**src/rtl/reg_file_pkg.sv**
```systemverilog
// Shared sizes and types for the architectural register file with rename tags.
package reg_file_pkg;

  localparam int unsigned REG_NUM      = 32;
  localparam int unsigned REG_IDX_SIZE = 5;
  localparam int unsigned ROB_IDX_SIZE = 4;
  localparam int unsigned DATA_SIZE    = 32;

  typedef logic [REG_IDX_SIZE-1:0] reg_idx_t;
  typedef logic [ROB_IDX_SIZE-1:0] rob_idx_t;
  typedef logic [DATA_SIZE-1:0]    data_t;

  typedef struct packed {
    data_t    val;
    logic     busy;
    rob_idx_t tag;
  } reg_entry_t;

  typedef struct packed {
    logic     en;
    rob_idx_t idx;
    reg_idx_t dest;
    data_t    val;
  } commit_t;

  typedef enum logic [1:0] {
    SRC_ZERO,
    SRC_FWD,
    SRC_TAG,
    SRC_REG
  } lookup_src_e;

endpackage

```
**src/rtl/reg_file_if.sv**
```systemverilog
// Commit, rename and operand-lookup signals between ROB/decoder and the register file.
interface reg_file_if;
  import reg_file_pkg::*;

  logic     rob_in_en;
  rob_idx_t rob_idx_in;
  reg_idx_t rob_dest_in;
  data_t    rob_val_in;

  logic     de_rename_en;
  reg_idx_t de_rename_reg;
  rob_idx_t de_rename_idx;

  reg_idx_t rs1_idx;
  reg_idx_t rs2_idx;
  logic     rs1_busy;
  logic     rs2_busy;
  rob_idx_t rs1_tag;
  rob_idx_t rs2_tag;
  data_t    rs1_val;
  data_t    rs2_val;

  modport slave (
    input  rob_in_en, rob_idx_in, rob_dest_in, rob_val_in,
    input  de_rename_en, de_rename_reg, de_rename_idx,
    input  rs1_idx, rs2_idx,
    output rs1_busy, rs2_busy, rs1_tag, rs2_tag, rs1_val, rs2_val
  );

  modport master (
    output rob_in_en, rob_idx_in, rob_dest_in, rob_val_in,
    output de_rename_en, de_rename_reg, de_rename_idx,
    output rs1_idx, rs2_idx,
    input  rs1_busy, rs2_busy, rs1_tag, rs2_tag, rs1_val, rs2_val
  );

endinterface

```
**src/rtl/reg_file_lookup.sv**
```systemverilog
// Combinational operand read: zero register, commit forwarding, pending tag or stored value.
module reg_file_lookup
  import reg_file_pkg::*;
(
  input  reg_idx_t   idx_i,
  input  reg_entry_t entry_i,
  input  commit_t    commit_i,
  output logic       busy_o,
  output rob_idx_t   tag_o,
  output data_t      val_o
);

  lookup_src_e src;

  // Forward only when the committing tag is exactly the producer this register waits on.
  always_comb begin
    src = SRC_REG;
    if (idx_i == '0) begin
      src = SRC_ZERO;
    end else if (entry_i.busy && commit_i.en && commit_i.dest == idx_i &&
                 commit_i.idx == entry_i.tag) begin
      src = SRC_FWD;
    end else if (entry_i.busy) begin
      src = SRC_TAG;
    end
  end

  always_comb begin
    busy_o = 1'b0;
    tag_o  = '0;
    val_o  = '0;
    case (src)
      SRC_ZERO: ;
      SRC_FWD:  val_o = commit_i.val;
      SRC_TAG: begin
        busy_o = 1'b1;
        tag_o  = entry_i.tag;
      end
      SRC_REG:  val_o = entry_i.val;
    endcase
  end

endmodule

```
**src/rtl/reg_file.sv**
```systemverilog
// Architectural register file with per-register rename tags, ROB commit and roll-back flush.
module reg_file
  import reg_file_pkg::*;
(
  input logic       clk,
  input logic       rst_in,
  input logic       rdy_in,
  input logic       roll_back,
  reg_file_if.slave bus
);

  reg_entry_t rf_q [REG_NUM];
  reg_entry_t rf_d [REG_NUM];
  commit_t    commit;

  always_comb begin
    commit.en   = bus.rob_in_en;
    commit.idx  = bus.rob_idx_in;
    commit.dest = bus.rob_dest_in;
    commit.val  = bus.rob_val_in;
  end

  // Commit first, then flush or rename, so a same-cycle rename overrides the commit's busy clear.
  always_comb begin
    rf_d = rf_q;
    if (commit.en && commit.dest != '0) begin
      rf_d[commit.dest].val = commit.val;
      if (rf_q[commit.dest].busy && rf_q[commit.dest].tag == commit.idx) begin
        rf_d[commit.dest].busy = 1'b0;
      end
    end
    if (roll_back) begin
      for (int unsigned i = 0; i < REG_NUM; i++) begin
        rf_d[i].busy = 1'b0;
      end
    end else if (bus.de_rename_en && bus.de_rename_reg != '0) begin
      rf_d[bus.de_rename_reg].busy = 1'b1;
      rf_d[bus.de_rename_reg].tag  = bus.de_rename_idx;
    end
  end

  always_ff @(posedge clk or posedge rst_in) begin
    if (rst_in) begin
      rf_q <= '{default: '0};
    end else if (rdy_in) begin
      rf_q <= rf_d;
    end
  end

  reg_file_lookup u_rs1 (
    .idx_i    (bus.rs1_idx),
    .entry_i  (rf_q[bus.rs1_idx]),
    .commit_i (commit),
    .busy_o   (bus.rs1_busy),
    .tag_o    (bus.rs1_tag),
    .val_o    (bus.rs1_val)
  );

  reg_file_lookup u_rs2 (
    .idx_i    (bus.rs2_idx),
    .entry_i  (rf_q[bus.rs2_idx]),
    .commit_i (commit),
    .busy_o   (bus.rs2_busy),
    .tag_o    (bus.rs2_tag),
    .val_o    (bus.rs2_val)
  );

endmodule
```
**src/flat_wrapper.sv**
```systemverilog
// flat-port wrapper written by rule: the top's interface ports become plain ports
module reg_file_flat import reg_file_pkg::*;
  (clk, rst_in, rdy_in, roll_back, bus_rob_in_en, bus_rob_idx_in, bus_rob_dest_in, bus_rob_val_in, bus_de_rename_en, bus_de_rename_reg, bus_de_rename_idx, bus_rs1_idx, bus_rs2_idx, bus_rs1_busy, bus_rs2_busy, bus_rs1_tag, bus_rs2_tag, bus_rs1_val, bus_rs2_val);
  reg_file_if bus_i ();
  input logic clk;
  input logic rst_in;
  input logic rdy_in;
  input logic roll_back;
  input wire logic [$bits(bus_i.rob_in_en)-1:0] bus_rob_in_en;
  input wire logic [$bits(bus_i.rob_idx_in)-1:0] bus_rob_idx_in;
  input wire logic [$bits(bus_i.rob_dest_in)-1:0] bus_rob_dest_in;
  input wire logic [$bits(bus_i.rob_val_in)-1:0] bus_rob_val_in;
  input wire logic [$bits(bus_i.de_rename_en)-1:0] bus_de_rename_en;
  input wire logic [$bits(bus_i.de_rename_reg)-1:0] bus_de_rename_reg;
  input wire logic [$bits(bus_i.de_rename_idx)-1:0] bus_de_rename_idx;
  input wire logic [$bits(bus_i.rs1_idx)-1:0] bus_rs1_idx;
  input wire logic [$bits(bus_i.rs2_idx)-1:0] bus_rs2_idx;
  output wire logic [$bits(bus_i.rs1_busy)-1:0] bus_rs1_busy;
  output wire logic [$bits(bus_i.rs2_busy)-1:0] bus_rs2_busy;
  output wire logic [$bits(bus_i.rs1_tag)-1:0] bus_rs1_tag;
  output wire logic [$bits(bus_i.rs2_tag)-1:0] bus_rs2_tag;
  output wire logic [$bits(bus_i.rs1_val)-1:0] bus_rs1_val;
  output wire logic [$bits(bus_i.rs2_val)-1:0] bus_rs2_val;
  assign bus_i.rob_in_en = bus_rob_in_en;
  assign bus_i.rob_idx_in = bus_rob_idx_in;
  assign bus_i.rob_dest_in = bus_rob_dest_in;
  assign bus_i.rob_val_in = bus_rob_val_in;
  assign bus_i.de_rename_en = bus_de_rename_en;
  assign bus_i.de_rename_reg = bus_de_rename_reg;
  assign bus_i.de_rename_idx = bus_de_rename_idx;
  assign bus_i.rs1_idx = bus_rs1_idx;
  assign bus_i.rs2_idx = bus_rs2_idx;
  assign bus_rs1_busy = bus_i.rs1_busy;
  assign bus_rs2_busy = bus_i.rs2_busy;
  assign bus_rs1_tag = bus_i.rs1_tag;
  assign bus_rs2_tag = bus_i.rs2_tag;
  assign bus_rs1_val = bus_i.rs1_val;
  assign bus_rs2_val = bus_i.rs2_val;
  reg_file u_core (.clk(clk), .rst_in(rst_in), .rdy_in(rdy_in), .roll_back(roll_back), .bus(bus_i));
endmodule
```
**config.mk**
```make
export PLATFORM = asap7
export DESIGN_NAME = reg_file_flat
export DESIGN_NICKNAME = d
export VERILOG_FILES = /design/src/rtl/reg_file_pkg.sv /design/src/rtl/reg_file_if.sv /design/src/rtl/reg_file_lookup.sv /design/src/rtl/reg_file.sv /design/src/flat_wrapper.sv
export SDC_FILE = /design/constraint.sdc
export NUM_CORES = 2
export LEC_CHECK = 0
export BUFFER_PORTS_ARGS = -buffer_cell BUFx2_ASAP7_75t_R
export CAP_MARGIN = 0
export CORE_MARGIN = 3
export CORE_UTILIZATION = 55
export CORNER = BC
export CTS_CLUSTER_SIZE = 16
export DETAILED_ROUTE_END_ITERATION = 16
export PLACE_DENSITY = 0.7
export SYNTH_ARGS = -nofsm -noshare
export SYNTH_HDL_FRONTEND = slang
export SYNTH_SLANG_ARGS = --single-unit
export TNS_END_PERCENT = 10
```
**constraint.sdc**
```tcl
# times in ps, capacitances in fF
create_clock -name clk -period 3020 [get_ports clk]
set_input_delay 151 -clock clk [delete_from_list [all_inputs] [get_ports clk]]
set_output_delay 151 -clock clk [all_outputs]
set_load 2 [all_outputs]
```
==> impl_metrics.json <==
{
  "hold_path_class": "reg2reg",
  "final_util_pct": 58.39,
  "final.setup_skew_ps": 10.03,
  "place.gp.congestion": 0.6432,
  "dieHeight_um": 51.32,
  "tightestPinTransition_ps": 401.2,
  "tns_ps": 0,
  "cts_sinks": 1148,
  "postRouteAntennaNets": 0,
  "p_leak_nw": 640.9,
  "power_density_mw_per_mm2": 1538,
  "wl_um": 37560,
  "grt_setup_unrepaired": "false",
  "setup_violations": 0,
  "ir_drop_mv": 0.6771,
  "dieArea_mm2": 0.002634,
  "placedCellCount": 9676,
  "synth_ff_type": "DFFASRHQNx1",
  "period_minus_slack_ps": 953.1,
  "top_regs": "u_core.rf_q (1148)",
  "arrival_ps": 802,
  "yosysWarnings": 1,
  "hold_viol": 0,
  "cts.clk_slew.worst_paths_ps": 13,
  "maxCapViolations": 0,
  "fp.dieW_um": 51.32,
  "outcome": "finished with violations",
  "crit_required_ps": 2869,
  "cp_top_family": "buffers and inverters",
  "antennaDiodeCount": 0,
  "drive_gt1_share_pct": 30.82,
  "num_rows": 166,
  "coreArea_mm2": 0.002028,
  "seq_area_frac_synth_pct": 38.53,
  "wl_per_cell_um": 3.846,
  "mostFrequentLayoutCells": "1544 x NAND2x1, 1182 x OA21x2, 1157 x OA211x2",
  "stdcell_area_mm2": 0.001184,
  "synth_seq_cells": 1148,
  "fin_nets": 9414,
  "endpoint_kind": "output port",
  "grt_max_degree": 119,
  "htree_levels": 3,
  "grt_pass1_wl_um": 52100,
  "cp_common_cell": "OA211x2",
  "clock_latency_ps": 85,
  "final_max_slew_viol_count": 114,
  "num_vias": 93990,
  "hpwlAfterDp_um": 21680,
  "synthCells": 8770,
  "track_usage_pct": 16.21,
  "slowest_stage": "BUFx3",
  "synth_top_area_cell": "DFFASRHQNx1",
  "start_util_pct": 55.69,
  "cts_buffer_depth": 3,
  "cpPeakStageDelay_ps": 93,
  "drc_errors": 0,
  "synth.distinct_cells": 39,
  "area_growth_pct": 4.831,
  "path_max_fanout": 112,
  "final_common_cell": "NAND2x1",
  "clockRootBuffer": "BUFx16f",
  "ctsResizeCount": 0,
  "dpl_cell_area_mm2": 0.001146,
  "largest_reg_flops": 1148,
  "fmax_ghz": 1.049,
  "first_global_vias": 77630,
  "tritoncts": "done",
  "numCtsBuffers": 81,
  "vias_per_cell": 9.623,
  "drt-pass1-iter-count": 5,
  "holdBufCountCts": 0,
  "netlist_top_cells_area": "DFFASRHQNx1 39%, NAND2x1 12%, OA211x2 12%",
  "start_kind": "input port",
  "violations": "slew limit",
  "drt_iter0_markers": 3016,
  "syn_avg_cell_area_um2": 0.1288,
  "period_share_pct": 31.56,
  "postSynth.asyncResetShare_pct": 100.0,
  "synth_top_area_share_pct": 38.53,
  "grt_overflow": 0,
  "synth_area_mm2": 0.001130,
  "slew_headroom_pct": -25.38,
  "largest_register": "u_core.rf_q",
  "port_buffers": 139,
  "fin_cells": 9767,
  "io_pins": 140,
  "crit_chain": "BUFx8, BUFx6f, BUFx6f, BUFx3, OA211x2, OR3x1, OA211x2, OR4x1, OA211x2, AO21x1, BUFx2",
  "crit_buf_inv": 5,
  "cts_setup_buffers": 0,
  "path_class": "in2out"
}
[worst paths after layout]
path                             startpoint          endpoint  slack, ps  cells past startpoint
max in group asynchronous            rst_in    u_core.rf_q[9]       2583                      5
setup reg to reg           u_core.rf_q[447]   u_core.rf_q[78]       2712                      8
hold / removal             u_core.rf_q[263]  u_core.rf_q[263]         51                      2
hold reg to reg            u_core.rf_q[263]  u_core.rf_q[263]         51                      2
min in group asynchronous            rst_in  u_core.rf_q[774]         93                      2
setup / recovery             bus_rs1_idx[1]   bus_rs1_val[13]       2067                     11
[final cells by class]
cell class / count / area (µm²)
Multi-Input combinational cell: 6059 / 597.6
Inverter: 649 / 28.59
Clock buffer: 83 / 35.25
Sequential cell: 1148 / 435.2
Tie cell: 1148 / 50.21
Fill cell: 10770 / 844.0
Tap cell: 416 / 12.13
Clock inverter: 3 / 0.8311
Timing Repair Buffer: 261 / 24.35
[synth_stat cells (all sizes together) (13+ instances only)]
| master | count |
|---|---|
| OA211 | 1157 |
| NAND2 | 1562 |
| DFFASRHQN | 1148 |
| OR2 | 31 |
| OA21 | 1182 |
| BUF | 913 |
| OR3 | 258 |
| OAI22 | 36 |
| OAI21 | 43 |
| XNOR2 | 14 |
| AND4 | 61 |
| AO221 | 38 |
| AND3 | 145 |
| INV | 649 |
| AOI22 | 13 |
| AND2 | 102 |
| NOR2 | 196 |
| OR4 | 80 |
| AO21 | 1056 |
[stage by stage]
stage	hold slack [ps]	setup WS (ps)	power (W)
after floorplan	46.65	644.9	0.001233
after global placement	48.94	2238	0.001237
after detailed placement	50.27	2233	0.001243
after CTS	50.74	2234	0.001805
after global routing	51.96	2142	0.001856
final	51.17	2067	0.001821
[power by group]
part	internal, W	switching, W	total [W]
logic	0.000296	0.000272	0.000568
registers	0.000609	0.0000712	0.000680
clock network	0.000355	0.000218	0.000572
[cell families after synthesis]
kind of cell	after synthesis	share of synthesized area, %
compound gates	3584	33.17
buf+inv	1562	8.684
xor+xnor	21	0.2982
simple gates	2454	19.32
flops	1148	38.53
other cells	1	0.003872
[metal layers]
layer	GRT usage [%]	vias to the layer above	routed length [µm]
M1	-	30420	-
M2	36.20	52130	11040
M3	32.38	10400	17770
M4	6.958	1002	7287
M5	3.819	30	1436
M6	0	6	14
M7	0.01873	-	12
[worst register-to-register path: stages, from the launching register on]
cell and delay [ps]:
DFFASRHQNx1 60, NAND2x1 10, OA211x2 30, OA21x2 21
OR4x1 27, OR5x1 40, XOR2x2 24, OR5x1 58
OA211x2 33
(Power assumes the default switching activity.)
